File: src/rtl/cpu_types_pkg.sv
// Shared CPU types: pipeline controller state, register index and counter widths.
package cpu_types_pkg;

  localparam int unsigned REG_W    = 5;
  localparam int unsigned LU_CNT_W = 3;

  typedef logic [REG_W-1:0] regbits_t;

  typedef enum logic [1:0] {
    RUN      = 2'd0,
    LU_STALL = 2'd1,
    DRAIN    = 2'd2,
    HALTED   = 2'd3
  } pipe_state_t;

endpackage

File: src/rtl/hazard_detect.sv
// Load-use hazard compare between the load in ID/EX and the sources read in IF/ID.
module hazard_detect
  import cpu_types_pkg::*;
(
  input  logic     idex_dREN,
  input  regbits_t idex_wsel,
  input  regbits_t ifid_rs,
  input  regbits_t ifid_rt,
  input  logic     ifid_uses_rt,
  output logic     luh
);

  // r0 is never a real destination, so a load into it cannot create a hazard
  always_comb begin
    luh = idex_dREN && (idex_wsel != '0) &&
          ((idex_wsel == ifid_rs) || (ifid_uses_rt && (idex_wsel == ifid_rt)));
  end

endmodule

File: src/rtl/pipeline_ctrl.sv
// Pipeline sequencing controller: latch en/flush, PC enable, halt-drain handshake
// with the dcache and saturating stall/redirect performance counters.
module pipeline_ctrl
  import cpu_types_pkg::*;
#(
  parameter int unsigned LU_BUBBLES = 1,
  parameter int unsigned CNT_W      = 32
) (
  input  logic             CLK,
  input  logic             nRST,
  input  logic             ihit,
  input  logic             dhit,
  input  logic             exmem_dREN,
  input  logic             exmem_dWEN,
  input  logic             exmem_pcsrc,
  input  logic             exmem_halt,
  input  logic             idex_dREN,
  input  regbits_t         idex_wsel,
  input  regbits_t         ifid_rs,
  input  regbits_t         ifid_rt,
  input  logic             ifid_uses_rt,
  input  logic             dflush_done,
  output logic             pc_en,
  output logic             ifid_en,
  output logic             ifid_flush,
  output logic             idex_en,
  output logic             idex_flush,
  output logic             exmem_en,
  output logic             exmem_flush,
  output logic             memwb_en,
  output logic             memwb_flush,
  output logic             dflush_req,
  output logic             halt,
  output logic [CNT_W-1:0] stall_cnt,
  output logic [CNT_W-1:0] redirect_cnt
);

  pipe_state_t         state, state_nx;
  logic [LU_CNT_W-1:0] lu_cnt, lu_nx;
  logic                luh;
  logic                dstall;
  logic                stall_inc;
  logic                redir_inc;

  hazard_detect u_hazard_detect (
    .idex_dREN    (idex_dREN),
    .idex_wsel    (idex_wsel),
    .ifid_rs      (ifid_rs),
    .ifid_rt      (ifid_rt),
    .ifid_uses_rt (ifid_uses_rt),
    .luh          (luh)
  );

  // Data access in MEM that has not completed yet freezes the front of the pipe
  always_comb begin
    dstall = (exmem_dREN || exmem_dWEN) && !dhit;
  end

  // Next state and per-cycle latch controls; flushed latches also drop their enable
  always_comb begin
    pc_en       = 1'b0;
    ifid_en     = 1'b0;
    ifid_flush  = 1'b0;
    idex_en     = 1'b0;
    idex_flush  = 1'b0;
    exmem_en    = 1'b0;
    exmem_flush = 1'b0;
    memwb_en    = 1'b0;
    memwb_flush = 1'b0;
    dflush_req  = 1'b0;
    state_nx    = state;
    lu_nx       = lu_cnt;
    stall_inc   = 1'b0;
    redir_inc   = 1'b0;

    case (state)
      RUN, LU_STALL: begin
        if (exmem_halt && !dstall) begin
          ifid_flush  = 1'b1;
          idex_flush  = 1'b1;
          exmem_flush = 1'b1;
          memwb_en    = 1'b1;
          state_nx    = DRAIN;
          lu_nx       = '0;
        end else if (dstall) begin
          memwb_flush = 1'b1;
          stall_inc   = 1'b1;
        end else if (exmem_pcsrc) begin
          pc_en       = 1'b1;
          ifid_flush  = 1'b1;
          idex_flush  = 1'b1;
          exmem_flush = 1'b1;
          memwb_en    = 1'b1;
          redir_inc   = 1'b1;
          state_nx    = RUN;
          lu_nx       = '0;
        end else if (luh || (state == LU_STALL)) begin
          idex_flush = 1'b1;
          exmem_en   = 1'b1;
          memwb_en   = 1'b1;
          stall_inc  = 1'b1;
          if (state == RUN) begin
            if (LU_BUBBLES > 1) begin
              state_nx = LU_STALL;
              lu_nx    = LU_CNT_W'(LU_BUBBLES - 1);
            end
          end else begin
            lu_nx = lu_cnt - LU_CNT_W'(1);
            if (lu_cnt == LU_CNT_W'(1)) begin
              state_nx = RUN;
            end
          end
        end else if (!ihit) begin
          ifid_flush = 1'b1;
          idex_en    = 1'b1;
          exmem_en   = 1'b1;
          memwb_en   = 1'b1;
          stall_inc  = 1'b1;
        end else begin
          pc_en    = 1'b1;
          ifid_en  = 1'b1;
          idex_en  = 1'b1;
          exmem_en = 1'b1;
          memwb_en = 1'b1;
        end
      end
      DRAIN: begin
        dflush_req = 1'b1;
        if (dflush_done) begin
          state_nx = HALTED;
        end
      end
      HALTED: begin
        state_nx = HALTED;
      end
      default: begin
        state_nx = RUN;
        lu_nx    = '0;
      end
    endcase
  end

  // State, bubble counter, sticky halt and saturating performance counters
  always_ff @(posedge CLK) begin
    if (!nRST) begin
      state        <= RUN;
      lu_cnt       <= '0;
      halt         <= 1'b0;
      stall_cnt    <= '0;
      redirect_cnt <= '0;
    end else begin
      state  <= state_nx;
      lu_cnt <= lu_nx;
      halt   <= halt || (state_nx == HALTED);
      if (stall_inc && (stall_cnt != '1)) begin
        stall_cnt <= stall_cnt + CNT_W'(1);
      end
      if (redir_inc && (redirect_cnt != '1)) begin
        redirect_cnt <= redirect_cnt + CNT_W'(1);
      end
    end
  end

endmodule
File: config.mk
export PLATFORM = ihp-sg13g2
export DESIGN_NAME = pipeline_ctrl
export DESIGN_NICKNAME = d
export VERILOG_FILES = /design/src/rtl/cpu_types_pkg.sv /design/src/rtl/hazard_detect.sv /design/src/rtl/pipeline_ctrl.sv
export SDC_FILE = /design/constraint.sdc
export NUM_CORES = 1
export LEC_CHECK = 0
export ABC_AREA = 1
export BUFFER_PORTS_ARGS = -buffer_cell sg13g2_buf_2
export CORE_MARGIN = 20
export CORE_UTILIZATION = 50
export CTS_CLUSTER_DIAMETER = 100
export DETAILED_ROUTE_END_ITERATION = 12
export GPL_TIMING_DRIVEN = 0
export PLACE_DENSITY = 0.72
export SETUP_SLACK_MARGIN = 0.4
export SYNTH_ARGS = -nofsm -noshare
export SYNTH_HDL_FRONTEND = slang
export SYNTH_SLANG_ARGS = --single-unit
File: constraint.sdc
create_clock -name CLK -period 4 [get_ports CLK]
set_input_delay 0.8 -clock CLK [delete_from_list [all_inputs] [get_ports CLK]]
set_output_delay 0.8 -clock CLK [all_outputs]
set_load 0.05 [all_outputs]
After elaboration in Yosys (flattened, before gate mapping):

Index checks and enable logic that the tools add are counted.

* register bits: 70
* output and inout bits: 75
* word-level logic and storage cells: 98

* add/subtract/negate cells: 3
* equal/unequal tests: 11
* mux-type cells: 61
* reductions and logical operators: 18

Operator list (number)
* $add A32 B1 Y32 const B: 2
* $ne A32 B32 Y1 const B: 2
* $mux W1: 48
* $mux W3: 5
* $mux W2: 7
* $eq A5 B5 Y1: 2
* $logic_and A1 B1 Y1: 7
* $eq A2 B2 Y1 const B: 3
* $pmux W2 S3: 1
* $reduce_bool A5 Y1: 1
* $logic_or A1 B1 Y1: 4
* $reduce_and A4 Y1: 1
* $eq A3 B1 Y1 const B: 1
* $ne A3 B3 Y1 const B: 1
* $reduce_bool A3 Y1: 1
* $sub A3 B1 Y3 const B: 1
* $eq A2 B1 Y1 const B: 1
* $logic_not A1 Y1: 2
* $logic_not A2 Y1: 1
* $ne A2 B1 Y1 const B: 1
* $reduce_or A2 Y1: 1

Longest topological paths before layout:

Gate-level depths: netlist of the first run.

* depth after elaboration: 12
* gate-level depth with buffers: 19
* depth with buffers taken out: 19

By module:

A second synthesis of the first run with hierarchy kept.

* cell total of the unflattened synthesis: 529
* area total of the unflattened synthesis: 7515.2 sq um

Modules (own cells, without submodules)
* pipeline_ctrl: instances 1, cells each 495, area an instance 7201.4 sq um, seq. area each 3429.2 sq um
* hazard_detect: instances 1, cells each 34, area an instance 313.9 sq um, seq. area each 0.0 sq um

Worst setup path after synthesis of the first run:

No wires, ideal clock.

* kind: input port to output port
* start point: input exmem_dWEN
* end point: output ifid_en
* data arrival time: 2.828 ns
* slack: 0.372 ns
* stages: 7
* path buffers: 0
* cell sequence: inv_1 a21oi_1 nor2_1 inv_1 nor3_1 nor2b_1 and2_1

* longest elaborated chain between the ends: 6
* elaborated cells on any way between the ends: 7

Ends and longest elaborated chain
* start: declaration: RTL line pipeline_ctrl.sv:14 `input logic exmem_dWEN,`
* $logic_or A1 B1 Y1 (*): RTL line pipeline_ctrl.sv:56 `dstall = (exmem_dREN || exmem_dWEN) && !dhit;`
* $logic_and A1 B1 Y1 (*): RTL line pipeline_ctrl.sv:56
* $logic_not A1 Y1: RTL line pipeline_ctrl.sv:78 `if (exmem_halt && !dstall) begin`
* $logic_and A1 B1 Y1: RTL line pipeline_ctrl.sv:78
* $mux W1 (*): RTL line pipeline_ctrl.sv:78
* $mux W1 (*): RTL line pipeline_ctrl.sv:76 `case (state)`
* end: declaration: RTL line pipeline_ctrl.sv:24 `output logic ifid_en,`

Mark *: on every way between the ends. The rest lies on a longest branch, timed or not.

Final worst setup path of the first run:

* start point: register redirect_cnt[0]
* end point: register redirect_cnt[27]

* longest elaborated chain between the ends: 2
* elaborated cells on any way between the ends: 3

Ends and longest elaborated chain
* start: declaration: RTL line pipeline_ctrl.sv:35 `output logic [CNT_W-1:0] redirect_cnt`
* start signal: assignment: RTL line pipeline_ctrl.sv:159 `redirect_cnt <= redirect_cnt + CNT_W'(1);`
* branches (longest 2 deep; another with $add A32 B1 Y32)

Several ways; the timed one is not identified.
A chain may end at the register's enable or synchronous reset.

==> impl_metrics.prom, run 1 <==
# TYPE chip_impl_metric gauge
chip_impl_metric{name="power-per-cell-area",unit="mW/mm²"} 181.3
chip_impl_metric{name="r2r.worst_path.cells",unit=""} 18
chip_impl_metric{name="fin_cells",unit=""} 727
chip_impl_info{name="hp_class",value="flop to flop"} 1
chip_impl_metric{name="required",unit="ps"} 4200
chip_impl_metric{name="areaGrowthSynthToFinish",unit="%"} 27.30
chip_impl_metric{name="cts.sinks",unit=""} 70
chip_impl_metric{name="fin_crit",unit="ps"} 3174
chip_impl_metric{name="die_width",unit="µm"} 160.1
chip_impl_metric{name="route.layer.metal2.wl",unit="µm"} 9050
chip_impl_metric{name="post-route-cell-area",unit="mm²"} 0.009179
chip_impl_info{name="rsz0062_at_grt",value="no"} 1
chip_impl_metric{name="pin_count",unit=""} 101
chip_impl_metric{name="report.power.total",unit="mW"} 1.664
chip_impl_metric{name="detail_route.wl_per_cell",unit="µm"} 20.77
chip_impl_metric{name="drt_pass1_iterations",unit=""} 4
chip_impl_metric{name="muxShareOfSynthArea",unit="%"} 0
chip_impl_metric{name="tns",unit="ps"} 0
chip_impl_metric{name="track_usage",unit="%"} 8.192
chip_impl_info{name="postSynth.topFlopCell",value="dfrbpq_1"} 1
chip_impl_metric{name="cts-htree-levels",unit=""} 4
chip_impl_info{name="cts_tree",value="built"} 1
chip_impl_info{name="setup.worst_path.class",value="flop to flop"} 1
chip_impl_info{name="min_from",value="halt$_SDFF_PN0_"} 1
chip_impl_metric{name="count_of_antenna_diodes_in_the_layout",unit=""} 0
chip_impl_metric{name="wl_metal3",unit="µm"} 5579
chip_impl_metric{name="routability_cong",unit=""} 0.4982
chip_impl_metric{name="ys_types",unit=""} 26
chip_impl_metric{name="dp_hpwl",unit="µm"} 12440
chip_impl_info{name="critical_path.reg2reg.endpoint",value="redirect_cnt[27]$_SDFFE_PN0P_"} 1
chip_impl_metric{name="tap_cells",unit=""} 0
chip_impl_metric{name="netlist_area",unit="mm²"} 0.007210
chip_impl_metric{name="hold_path_depth",unit=""} 2
chip_impl_metric{name="die_y",unit="µm"} 160.1
chip_impl_info{name="timing.rr.start",value="redirect_cnt[0]$_SDFFE_PN0P_"} 1
chip_impl_metric{name="nNetsFinal",unit=""} 745
chip_impl_metric{name="rows",unit=""} 31
chip_impl_metric{name="critical_path.max_fanout",unit=""} 8
chip_impl_metric{name="worst_pin_slew",unit="ps"} 334.0
chip_impl_info{name="synth_largest_area_cell",value="dfrbpq_1"} 1
chip_impl_metric{name="fanout_violations",unit=""} 1
chip_impl_metric{name="drt.antenna.violating_nets",unit=""} 0
chip_impl_metric{name="core_area",unit="mm²"} 0.01401
chip_impl_info{name="hold-path-endpoint",value="halt$_SDFF_PN0_"} 1
chip_impl_info{name="synthTopCellsByCount",value="nor2_1, inv_1, dfrbpq_1"} 1
chip_impl_metric{name="detailedRoute.firstIterationViolations",unit=""} 183
chip_impl_metric{name="design.die.area",unit="mm²"} 0.02563
chip_impl_metric{name="post-place-cells",unit=""} 698
chip_impl_metric{name="post_synthesis_share_of_cell_area_spent_on_xor_and_xnor_gates",unit="%"} 5.435
chip_impl_metric{name="synthCells",unit=""} 516
chip_impl_info{name="synth_comb_area_leader",value="simple AND/OR/NAND/NOR gates"} 1
chip_impl_metric{name="initial_antenna_violation_count",unit=""} 0
chip_impl_metric{name="reg2reg_slack",unit="ps"} 830
chip_impl_metric{name="max_cap_violations",unit=""} 0
chip_impl_metric{name="finalCritPeriodShare",unit="%"} 79.35
chip_impl_metric{name="arrival",unit="ps"} 3380
chip_impl_metric{name="initial_utilization",unit="%"} 51.48
chip_impl_metric{name="yosysTopAreaCellShare",unit="%"} 47.56
chip_impl_metric{name="drc",unit=""} 0
chip_impl_metric{name="hold_viol_final",unit=""} 0
chip_impl_metric{name="placed_cell_area",unit="mm²"} 0.008718
chip_impl_metric{name="metal4RoutedLength",unit="µm"} 436
chip_impl_metric{name="wirelength",unit="µm"} 15100
chip_impl_metric{name="total_count_of_max_transition_violations_in_the_final_report",unit=""} 0
chip_impl_metric{name="synthSimpleGateAreaFrac",unit="%"} 31.53
chip_impl_metric{name="via_per_inst",unit=""} 5.188
chip_impl_metric{name="setup_violators_final",unit=""} 0
chip_impl_metric{name="cts-root-to-sink-buffers",unit=""} 2
chip_impl_metric{name="synth_seq_cells",unit=""} 70
chip_impl_info{name="post-synth-top-count-cell",value="nor2_1"} 1
chip_impl_info{name="violations_in_the_final_reports",value="max-fanout violations"} 1
chip_impl_metric{name="overflow",unit=""} 0
chip_impl_metric{name="post_route_cells_drive_above_1_share",unit="%"} 18.84
chip_impl_metric{name="synth_seq_area_share",unit="%"} 47.56
chip_impl_metric{name="synth.yosys.warnings",unit=""} 1
chip_impl_info{name="root_buffer",value="buf_4"} 1
chip_impl_metric{name="synth_compound_gate_area_share",unit="%"} 7.347
chip_impl_info{name="cp-start-kind",value="flop"} 1
chip_impl_metric{name="worst_clock_skew",unit="ps"} 7.563
chip_impl_info{name="yosys-top-cells-area",value="dfrbpq_1, nor2_1, nand2_1"} 1
chip_impl_metric{name="grt_max_degree",unit=""} 17
chip_impl_metric{name="tritoncts.num_buffers",unit=""} 17
chip_impl_metric{name="irDropWorstVdd",unit="mV"} 2.784
chip_impl_metric{name="clock.fmax",unit="MHz"} 315.1
chip_impl_metric{name="path_clk_slew",unit="ps"} 30
chip_impl_info{name="critical_path_sink_type",value="flop"} 1
chip_impl_metric{name="post_cts_resized",unit=""} 0
chip_impl_metric{name="leakage",unit="nW"} 341.4
chip_impl_metric{name="synth_area_per_cell",unit="µm²"} 13.97
chip_impl_metric{name="number_of_buffers_added_on_ports",unit=""} 99
chip_impl_metric{name="slew-limit-headroom",unit="%"} 86.68
chip_impl_metric{name="first_pass_grt_wire_length",unit="µm"} 24030
chip_impl_metric{name="first_global_vias",unit=""} 3798
chip_impl_metric{name="via_count",unit=""} 3772
chip_impl_metric{name="num-fill-cells",unit=""} 737
chip_impl_info{name="status",value="complete, but fails checks"} 1
chip_impl_metric{name="clk_latency",unit="ps"} 330
==> cell families (layout without fill, tap and decap cells) <==
| group | after synthesis | in the layout |
|---|---|---|
| buffers and inverters | 94 | 236 |
| AND/OR/NAND/NOR | 267 | 267 |
| XOR/XNOR | 27 | 27 |
| flip-flops | 70 | 70 |
| other | 1 | 70 |
| AO/OA/AOI/OAI | 57 | 57 |
==> state kept, by name, summed over array words and instances (netlist names) <==
signal,count
redirect_cnt,32
state,2
lu_cnt,3
stall_cnt,32
halt,1
==> where the power goes <==
part	switching [mW]	internal, mW
registers	0.0147	0.975
clock network	0.196	0.309
logic	0.115	0.0534
total	0.326	1.34
==> final cells by class <==
type                       instances  area (µm²)  share of cell area, %
buffer                            17       159.7                  1.739
clock buffer                      17       391.9                  4.270
clock inverter                    10       54.43                 0.5930
inverter                          77       419.1                  4.566
multi-input combinational        351        3202                  34.89
sequential                        70        3429                  37.36
tie                               70       508.0                  5.535
timing repair buffer             115        1014                  11.05
==> critical path, stage by stage (launching register included) <==
cell      delay, ps
dfrbpq_1        230
nand2_2          90
nor3_2          170
nand4_1         290
nor3_2          230
nand4_1         140
nor3_1          150
nand4_1         140
nor3_1          170
nand4_1         180
nor3_2          180
nand4_1         190
nand3_1          90
buf_2            90
buf_1           170
buf_4           150
buf_1           180
nand2_1         100
a21oi_1         100
==> per-layer routing <==
layer	vias up	track usage [%]	part of all wire, %
Metal2	1624	22.90	60
Metal1	2055	-	-
Metal3	87	11.03	37
Metal4	6	0.3353	2.9
Metal5	-	0	0.21
==> repair_timing <==
action,CTS,global route
setup endpoints to repair,0,8
setup buffers,0,2
hold buffers,0,0
==> placed cells by master (no fill, tap or decap), types with 11 or more instances in the layout <==
master	count
dfrbpq_1	70
xnor2_1	18
nor2_1	82
nand3_1	11
buf_1	25
tiehi	70
inv_1	87
nor2b_1	18
nand4_1	18
a21oi_1	42
nand2_1	63
nor3_1	41
buf_2	103
o21ai_1	12
buf_8	16
==> stage by stage <==
stage / hold WS, ps / utilization, % / setup slack, ps
after floorplan: 289.5 / - / 623.8
after global placement: 285.0 / 61.52 / 1166
after detailed placement: 292.5 / 62.25 / 690.8
after CTS: 302.6 / 65.44 / 670.1
after global routing: 323.6 / 65.54 / 524.0
final: 297.3 / 65.54 / 826.1
==> worst max path at each step <==
stage,depth (start not counted),slack (ps),from,to
CTS,18,670,redirect_cnt[0]$_SDFFE_PN0P_,redirect_cnt[27]$_SDFFE_PN0P_
global placement,16,1170,redirect_cnt[0]$_SDFFE_PN0P_,redirect_cnt[17]$_SDFFE_PN0P_
floorplan,7,620,exmem_dWEN,ifid_en
finish,18,830,redirect_cnt[0]$_SDFFE_PN0P_,redirect_cnt[27]$_SDFFE_PN0P_
global route,18,520,redirect_cnt[0]$_SDFFE_PN0P_,redirect_cnt[27]$_SDFFE_PN0P_
detailed placement,18,690,redirect_cnt[0]$_SDFFE_PN0P_,redirect_cnt[27]$_SDFFE_PN0P_
Note: power is estimated with default switching activity, not from simulation.
==> run 2, diff against run 1 <==
Settings changed: ABC_AREA 1 to 0, PLACE_DENSITY 0.72 to 0.74.
Clock period 4 ns to 2.9 ns, I/O delays scaled along.
==> impl_metrics.prom, run 2 <==
# TYPE chip_impl_metric gauge
chip_impl_metric{name="detailedPlace.worstSlack",unit="ps"} 682.2
chip_impl_metric{name="slew-limit-headroom",unit="%"} 86.53
chip_impl_metric{name="post_route_cells_drive_above_1_share",unit="%"} 21.43
chip_impl_metric{name="post-place-cells",unit=""} 687
chip_impl_metric{name="first_global_vias",unit=""} 4035
chip_impl_metric{name="yosysTopAreaCellShare",unit="%"} 43.91
chip_impl_info{name="timing.rr.start",value="redirect_cnt[12]$_SDFFE_PN0P_"} 1
chip_impl_metric{name="via_count",unit=""} 3999
chip_impl_metric{name="num-fill-cells",unit=""} 803
chip_impl_metric{name="drt_pass1_iterations",unit=""} 4
chip_impl_metric{name="cts_hold_buf",unit=""} 0
chip_impl_info{name="layout_commonest_cell",value="buf_2"} 1
chip_impl_metric{name="rows",unit=""} 32
chip_impl_info{name="worstPathCellList",value="buf_2 -> or2_1 -> a21o_1 -> buf_1 -> buf_1 -> nor3_1 -> and2_1 -> buf_2"} 1
chip_impl_metric{name="detailedRoute.firstIterationViolations",unit=""} 152
chip_impl_metric{name="setup_violators_final",unit=""} 0
chip_impl_metric{name="netlist_area",unit="mm²"} 0.007809
chip_impl_metric{name="irDropWorstVdd",unit="mV"} 6.504
chip_impl_metric{name="synth.yosys.warnings",unit=""} 1
chip_impl_metric{name="die_width",unit="µm"} 165.0
chip_impl_info{name="cts_tree",value="built"} 1
chip_impl_metric{name="pin_count",unit=""} 101
chip_impl_metric{name="leakage",unit="nW"} 373.5
chip_impl_metric{name="max_cap_violations",unit=""} 0
chip_impl_metric{name="synth_seq_area_share",unit="%"} 43.91
chip_impl_metric{name="setup_ws",unit="ps"} 691.1
chip_impl_metric{name="metal4RoutedLength",unit="µm"} 671
chip_impl_metric{name="clk_latency",unit="ps"} 330
chip_impl_metric{name="power.share.sequential",unit="%"} 60.9
chip_impl_metric{name="power-per-cell-area",unit="mW/mm²"} 220.9
chip_impl_metric{name="reg2reg_slack",unit="ps"} 1230
chip_impl_metric{name="switchingPower",unit="mW"} 0.3750
chip_impl_info{name="yosys-top-cells-area",value="dfrbpq_1, nor2_1, xnor2_1"} 1
chip_impl_metric{name="routability_cong",unit=""} 0.5031
chip_impl_metric{name="cts-root-to-sink-buffers",unit=""} 2
chip_impl_metric{name="hold_viol_final",unit=""} 0
chip_impl_metric{name="tap_cells",unit=""} 0
chip_impl_info{name="cp-start-kind",value="primary input"} 1
chip_impl_info{name="cp-endpoint",value="ifid_en"} 1
chip_impl_metric{name="fin_crit",unit="ps"} 2209
chip_impl_info{name="rsz0062_at_grt",value="no"} 1
chip_impl_metric{name="path_depth",unit=""} 8
chip_impl_metric{name="initial_utilization",unit="%"} 51.73
chip_impl_info{name="hp_class",value="flop to flop"} 1
chip_impl_metric{name="ys_types",unit=""} 33
chip_impl_metric{name="core_area",unit="mm²"} 0.01510
chip_impl_metric{name="finalCritPeriodShare",unit="%"} 76.17
chip_impl_metric{name="drt.antenna.violating_nets",unit=""} 0
chip_impl_metric{name="worst_pin_slew",unit="ps"} 337.7
chip_impl_metric{name="number_of_buffers_added_on_ports",unit=""} 99
chip_impl_metric{name="switching_power_share_of_the_total",unit="%"} 17.36
chip_impl_metric{name="arrival",unit="ps"} 1630
chip_impl_metric{name="required",unit="ps"} 2320
chip_impl_metric{name="total_count_of_max_transition_violations_in_the_final_report",unit=""} 0
chip_impl_metric{name="via_per_inst",unit=""} 5.601
chip_impl_metric{name="nNetsFinal",unit=""} 732
chip_impl_metric{name="area_of_the_multi_input_gates",unit="mm²"} 0.003763
chip_impl_metric{name="path_buf_inv",unit=""} 4
chip_impl_metric{name="cts_setup_buffers",unit=""} 0
chip_impl_info{name="setup.worst_path.class",value="primary input to output pin"} 1
chip_impl_info{name="postSynth.topFlopCell",value="dfrbpq_1"} 1
chip_impl_metric{name="areaGrowthSynthToFinish",unit="%"} 25.21
chip_impl_info{name="post-synth-top-count-cell",value="dfrbpq_1"} 1
chip_impl_metric{name="wl_metal3",unit="µm"} 7061
chip_impl_metric{name="fin_cells",unit=""} 714
chip_impl_info{name="synthTopCellsByCount",value="dfrbpq_1, nor2_1, inv_1, nand3_1, a21oi_1"} 1
chip_impl_metric{name="fanout_violations",unit=""} 1
chip_impl_info{name="critical_path.reg2reg.endpoint",value="redirect_cnt[1]$_SDFFE_PN0P_"} 1
chip_impl_info{name="highest_routed_metal_layer",value="Metal4"} 1
chip_impl_metric{name="worst_clock_skew",unit="ps"} 4.425
chip_impl_info{name="root_buffer",value="buf_4"} 1
chip_impl_metric{name="wirelength",unit="µm"} 16760
chip_impl_metric{name="p_comb_share",unit="%"} 6.8
chip_impl_metric{name="r2r.worst_path.cells",unit=""} 8
chip_impl_metric{name="tns",unit="ps"} 0
chip_impl_metric{name="synth_area_per_cell",unit="µm²"} 15.56
chip_impl_metric{name="critical_path.max_fanout",unit=""} 8
chip_impl_info{name="synth_largest_area_cell",value="dfrbpq_1"} 1
chip_impl_metric{name="report.power.total",unit="mW"} 2.160
chip_impl_info{name="status",value="complete, but fails checks"} 1
chip_impl_metric{name="overflow",unit=""} 0
chip_impl_info{name="largest_registers",value="redirect_cnt x32, stall_cnt x32, lu_cnt x3"} 1
chip_impl_metric{name="initial_antenna_violation_count",unit=""} 0
chip_impl_info{name="final_cell_mix",value="buf_2, dfrbpq_1, tiehi, nor2_1, inv_1"} 1
chip_impl_metric{name="clock_group_share_of_total_power",unit="%"} 32.3
chip_impl_metric{name="timing.hold.ws",unit="ps"} 307.7
chip_impl_info{name="startpoint",value="exmem_dREN"} 1
chip_impl_metric{name="clock.fmax",unit="MHz"} 452.7
chip_impl_metric{name="crit_path_max_incr_delay",unit="ps"} 180
chip_impl_info{name="critical_path_sink_type",value="output pin"} 1
chip_impl_info{name="critPathSlowestCell",value="nor3_1"} 1
chip_impl_metric{name="track_usage",unit="%"} 8.336
chip_impl_metric{name="count_of_antenna_diodes_in_the_layout",unit=""} 0
chip_impl_info{name="violations_in_the_final_reports",value="max-fanout violations"} 1
chip_impl_metric{name="first_pass_grt_wire_length",unit="µm"} 25930
chip_impl_metric{name="post_cts_resized",unit=""} 0
chip_impl_metric{name="cts.sinks",unit=""} 70
chip_impl_metric{name="tritoncts.num_buffers",unit=""} 17
chip_impl_metric{name="sequential_cell_area_in_the_final_layout",unit="mm²"} 0.003429
chip_impl_metric{name="internal_power",unit="mW"} 1.784
chip_impl_metric{name="design.die.area",unit="mm²"} 0.02722
chip_impl_metric{name="grt_max_degree",unit=""} 17
chip_impl_metric{name="synthCells",unit=""} 502
chip_impl_metric{name="route.layer.metal2.wl",unit="µm"} 9031
chip_impl_metric{name="synth_seq_cells",unit=""} 70
chip_impl_metric{name="detail_route.wl_per_cell",unit="µm"} 23.48
chip_impl_metric{name="cts-htree-levels",unit=""} 4
chip_impl_info{name="path_delay_family",value="buffers and inverters"} 1
chip_impl_metric{name="drc",unit=""} 0
chip_impl_metric{name="dp_hpwl",unit="µm"} 13510
chip_impl_metric{name="path_clk_slew",unit="ps"} 30
chip_impl_metric{name="die_y",unit="µm"} 165.0
run 2: how the worst min path moves through the flow:
stage	start	to	slack [ps]	cells past startpoint
after global placement	halt$_SDFF_PN0_	halt$_SDFF_PN0_	290	2
final	halt$_SDFF_PN0_	halt$_SDFF_PN0_	310	2
after detailed placement	halt$_SDFF_PN0_	halt$_SDFF_PN0_	300	2
after floorplan	lu_cnt[1]$_SDFFE_PN0P_	lu_cnt[1]$_SDFFE_PN0P_	290	2
after CTS	halt$_SDFF_PN0_	halt$_SDFF_PN0_	310	2
after global routing	halt$_SDFF_PN0_	halt$_SDFF_PN0_	340	2
run 2: through the flow:
stage               utilization [%]  instance area, µm²
floorplan                         -                8310
global placement              61.00                9208
detailed placement            61.81                9331
CTS                           64.77                9778
global route                  64.77                9778
finish                        64.77                9778
run 2: layout make-up:
cell class | instances | share of cell area (%)
Tie cell | 70 | 5.196
Multi-Input combinational cell | 355 | 38.49
Clock inverter | 10 | 0.5567
Buffer | 35 | 3.952
Inverter | 41 | 2.282
Clock buffer | 17 | 4.008
Sequential cell | 70 | 35.07
Timing Repair Buffer | 116 | 10.45
run 2: kinds of logic (layout without fill, tap and decap cells):
group / Yosys count / in the layout / synth area share, %
simple gates: 238 / 238 / 29.51
buf+inv: 76 / 219 / 7.807
compound gates: 70 / 70 / 9.432
flops: 70 / 70 / 43.91
xor+xnor: 36 / 36 / 6.692
mux: 11 / 11 / 2.556
other cells: 1 / 70 / 0.09294
run 2: metal layers:
metal	global-route usage [%]	vias to the layer above
Metal1	-	2120
Metal3	12.60	101
Metal4	0	0
Metal2	21.78	1778
Metal5	0	-
run 2: worst reg2reg max path, delay by kind of cell, from the launching register on:
kind	cells	stage delay, ps
AND/OR/NAND/NOR	5	880
flip-flops	1	240
XOR/XNOR	1	100
buffers and inverters	2	310
run 2: power groups by stage:
stage,Sequential [mW],Combinational (mW),Clock [mW]
6_report,1.32,0.146,0.698
2_1_floorplan,1.34,0.0843,0
4_1_cts,1.32,0.145,0.717
3_5_place_dp,1.33,0.145,0
3_3_place_gp,1.33,0.135,0
5_1_grt,1.31,0.160,0.756
==> run 3, diff against run 2 <==
Settings changed: ABC_AREA 0 to 1, PLACE_DENSITY 0.74 to 0.75.
Clock period 2.9 ns to 1.9 ns, I/O delays scaled along.
==> impl_metrics.prom, run 3 (synthesis results as in run 1) <==
# TYPE chip_impl_metric gauge
chip_impl_metric{name="worst_pin_slew",unit="ps"} 317.0
chip_impl_metric{name="first_pass_grt_wire_length",unit="µm"} 32560
chip_impl_metric{name="clk_latency",unit="ps"} 330
chip_impl_metric{name="crit_path_max_incr_delay",unit="ps"} 190
chip_impl_metric{name="dp_hpwl",unit="µm"} 12570
chip_impl_info{name="path_delay_family",value="simple AND/OR/NAND/NOR gates"} 1
chip_impl_metric{name="irDropWorstVdd",unit="mV"} 10.73
chip_impl_metric{name="tritoncts.num_buffers",unit=""} 17
chip_impl_metric{name="nNetsFinal",unit=""} 920
chip_impl_metric{name="core_area",unit="mm²"} 0.01401
chip_impl_metric{name="cts-root-to-sink-buffers",unit=""} 2
chip_impl_metric{name="report.power.total",unit="mW"} 3.806
chip_impl_metric{name="required",unit="ps"} 2110
chip_impl_metric{name="number_of_buffers_added_on_ports",unit=""} 99
chip_impl_info{name="root_buffer",value="buf_4"} 1
chip_impl_metric{name="arrival",unit="ps"} 2790
chip_impl_metric{name="num-fill-cells",unit=""} 456
chip_impl_metric{name="fin_util",unit="%"} 86.68
chip_impl_metric{name="rows",unit=""} 31
chip_impl_metric{name="die_y",unit="µm"} 160.1
chip_impl_info{name="worst_path_most_repeated_cell",value="buf_1"} 1
chip_impl_info{name="setup.worst_path.class",value="flop to flop"} 1
chip_impl_info{name="critical_path.reg2reg.endpoint",value="redirect_cnt[25]$_SDFFE_PN0P_"} 1
chip_impl_metric{name="detailedRoute.firstIterationViolations",unit=""} 441
chip_impl_metric{name="setup_violators_final",unit=""} 64
chip_impl_metric{name="path_clk_slew",unit="ps"} 30
chip_impl_metric{name="drt.antenna.violating_nets",unit=""} 0
chip_impl_metric{name="path_buf_inv",unit=""} 11
chip_impl_info{name="cp-start-kind",value="flop"} 1
chip_impl_metric{name="cts-htree-levels",unit=""} 4
chip_impl_metric{name="fanout_violations",unit=""} 1
chip_impl_info{name="timing.rr.start",value="redirect_cnt[3]$_SDFFE_PN0P_"} 1
chip_impl_info{name="violations_in_the_final_reports",value="max-fanout violations, negative setup slack"} 1
chip_impl_metric{name="reg2reg_slack",unit="ps"} -680
chip_impl_metric{name="critical_path.max_fanout",unit=""} 3
chip_impl_info{name="largest_registers",value="redirect_cnt x32, stall_cnt x32, lu_cnt x3"} 1
chip_impl_metric{name="count_of_antenna_diodes_in_the_layout",unit=""} 0
chip_impl_metric{name="wirelength",unit="µm"} 24500
chip_impl_metric{name="drc",unit=""} 0
chip_impl_info{name="status",value="complete, but fails checks"} 1
chip_impl_metric{name="sequential_cell_area_in_the_final_layout",unit="mm²"} 0.003466
chip_impl_info{name="critical_path_sink_type",value="flop"} 1
chip_impl_metric{name="setup_ws",unit="ps"} -682.0
chip_impl_metric{name="via_count",unit=""} 5168
chip_impl_metric{name="initial_utilization",unit="%"} 51.48
chip_impl_metric{name="worst_clock_skew",unit="ps"} 6.991
chip_impl_info{name="rsz0062_at_grt",value="yes"} 1
chip_impl_info{name="cts_tree",value="built"} 1
chip_impl_metric{name="overflow",unit=""} 0
chip_impl_info{name="cp-endpoint",value="redirect_cnt[25]$_SDFFE_PN0P_"} 1
chip_impl_metric{name="slew-limit-headroom",unit="%"} 87.36
chip_impl_metric{name="areaGrowthSynthToFinish",unit="%"} 68.37
chip_impl_info{name="critPathSlowestCell",value="dfrbpq_2"} 1
chip_impl_info{name="final_cell_mix",value="buf_1, buf_2, tiehi, inv_1, nor2_2"} 1
chip_impl_metric{name="fin_cells",unit=""} 907
chip_impl_metric{name="placed_cell_area",unit="mm²"} 0.009103
chip_impl_metric{name="cts.sinks",unit=""} 70
chip_impl_metric{name="path_depth",unit=""} 23
chip_impl_metric{name="tap_cells",unit=""} 0
chip_impl_metric{name="track_usage",unit="%"} 11.07
chip_impl_metric{name="via_per_inst",unit=""} 5.698
chip_impl_info{name="hp_class",value="flop to flop"} 1
chip_impl_metric{name="total_count_of_max_transition_violations_in_the_final_report",unit=""} 0
chip_impl_metric{name="area_of_the_multi_input_gates",unit="mm²"} 0.003930
chip_impl_metric{name="cts_hold_buf",unit=""} 0
chip_impl_metric{name="design.die.area",unit="mm²"} 0.02563
chip_impl_metric{name="post_route_cells_drive_above_1_share",unit="%"} 42.23
chip_impl_info{name="layout_commonest_cell",value="buf_1"} 1
chip_impl_metric{name="hold_viol_final",unit=""} 0
chip_impl_metric{name="power-per-cell-area",unit="mW/mm²"} 313.5
chip_impl_metric{name="post-place-cells",unit=""} 698
chip_impl_metric{name="timing.hold.ws",unit="ps"} 298.4
chip_impl_metric{name="detail_route.wl_per_cell",unit="µm"} 27.01
chip_impl_metric{name="finalCritPeriodShare",unit="%"} 135.9
chip_impl_metric{name="clock.fmax",unit="MHz"} 387.3
chip_impl_metric{name="routability_cong",unit=""} 0.4953
chip_impl_metric{name="initial_antenna_violation_count",unit=""} 0
chip_impl_metric{name="max_cap_violations",unit=""} 0
chip_impl_metric{name="die_width",unit="µm"} 160.1
chip_impl_metric{name="first_global_vias",unit=""} 4661
chip_impl_metric{name="drt_pass1_iterations",unit=""} 5
chip_impl_metric{name="leakage",unit="nW"} 236.3
chip_impl_info{name="startpoint",value="redirect_cnt[3]$_SDFFE_PN0P_"} 1
chip_impl_info{name="worstPathCellList",value="inv_1 -> nor3_2 -> nand4_1 -> nor3_2 -> nand4_1 -> nor3_2 -> nand4_1 -> nor3_2 -> nand4_1 -> buf_1 -> buf_1 -> buf_1 -> buf_1 -> buf_1 -> buf_1 -> buf_1 -> buf_1 -> buf_1 -> buf_2 -> nor2_2 -> xnor2_1 -> nand4_1 -> a21oi_1"} 1
chip_impl_metric{name="grt_max_degree",unit=""} 17
chip_impl_metric{name="r2r.worst_path.cells",unit=""} 23
chip_impl_metric{name="pin_count",unit=""} 101
chip_impl_metric{name="fin_crit",unit="ps"} 2582
chip_impl_metric{name="post-route-cell-area",unit="mm²"} 0.01214
[run 3: worst register-to-register path: stages (launching register included)]
cell and delay (ps):
dfrbpq_2 190, inv_1 50, nor3_2 120, nand4_1 180
nor3_2 120, nand4_1 150, nor3_2 130, nand4_1 160
nor3_2 130, nand4_1 150, buf_1 110, buf_1 70
buf_1 70, buf_1 70, buf_1 60, buf_1 60
buf_1 60, buf_1 70, buf_1 60, buf_2 70
nor2_2 60, xnor2_1 100, nand4_1 110, a21oi_1 100
[run 3: per-layer routing]
metal   global-route usage, %  up-vias  routed length (µm)
Metal4                  1.570       10                3279
Metal2                  32.42     2352               13320
Metal1                      -     2410                   -
Metal5                      0        -                  75
Metal3                  12.92      396                7828
[run 3: power by group]
group	internal [mW]	switching (mW)
logic	0.246	0.325
clock network	0.679	0.466
registers	2.06	0.0336
total	2.98	0.824
[run 3: how the worst min path moves through the flow]
stage                                 startpoint                        end  slack [ps]  depth (start not counted)
after floorplan           lu_cnt[0]$_SDFFE_PN0P_     lu_cnt[0]$_SDFFE_PN0P_         290                          2
after global placement           halt$_SDFF_PN0_            halt$_SDFF_PN0_         280                          2
after detailed placement         halt$_SDFF_PN0_            halt$_SDFF_PN0_         290                          2
after CTS                            dflush_done            halt$_SDFF_PN0_         300                          3
after global routing                        nRST  stall_cnt[2]$_SDFFE_PN0P_         300                          3
final                            halt$_SDFF_PN0_            halt$_SDFF_PN0_         300                          2
[run 3: cell type report]
type | instances | area share (%)
multi-input combinational | 351 | 32.37
sequential | 70 | 28.55
clock buffer | 22 | 3.527
timing repair buffer | 290 | 24.27
buffer | 17 | 2.571
tie | 70 | 4.185
clock inverter | 10 | 0.4484
inverter | 77 | 4.080
[run 3: metrics by stage]
step                      setup TNS [ps]  worst slack [ps]
after floorplan                   -14160            -557.7
after global placement            -27140            -840.5
after detailed placement          -41670             -1451
after CTS                         -19920            -640.4
after global routing              -34450            -904.5
final                             -24460            -682.0
[run 3: what timing repair did]
item / CTS / global route
gates resized for setup: 115 / 87
pin swaps: 55 / 57
setup buffers: 128 / 49
endpoints found under the hold margin: 0 / 0
endpoints found under the setup margin: 69 / 71
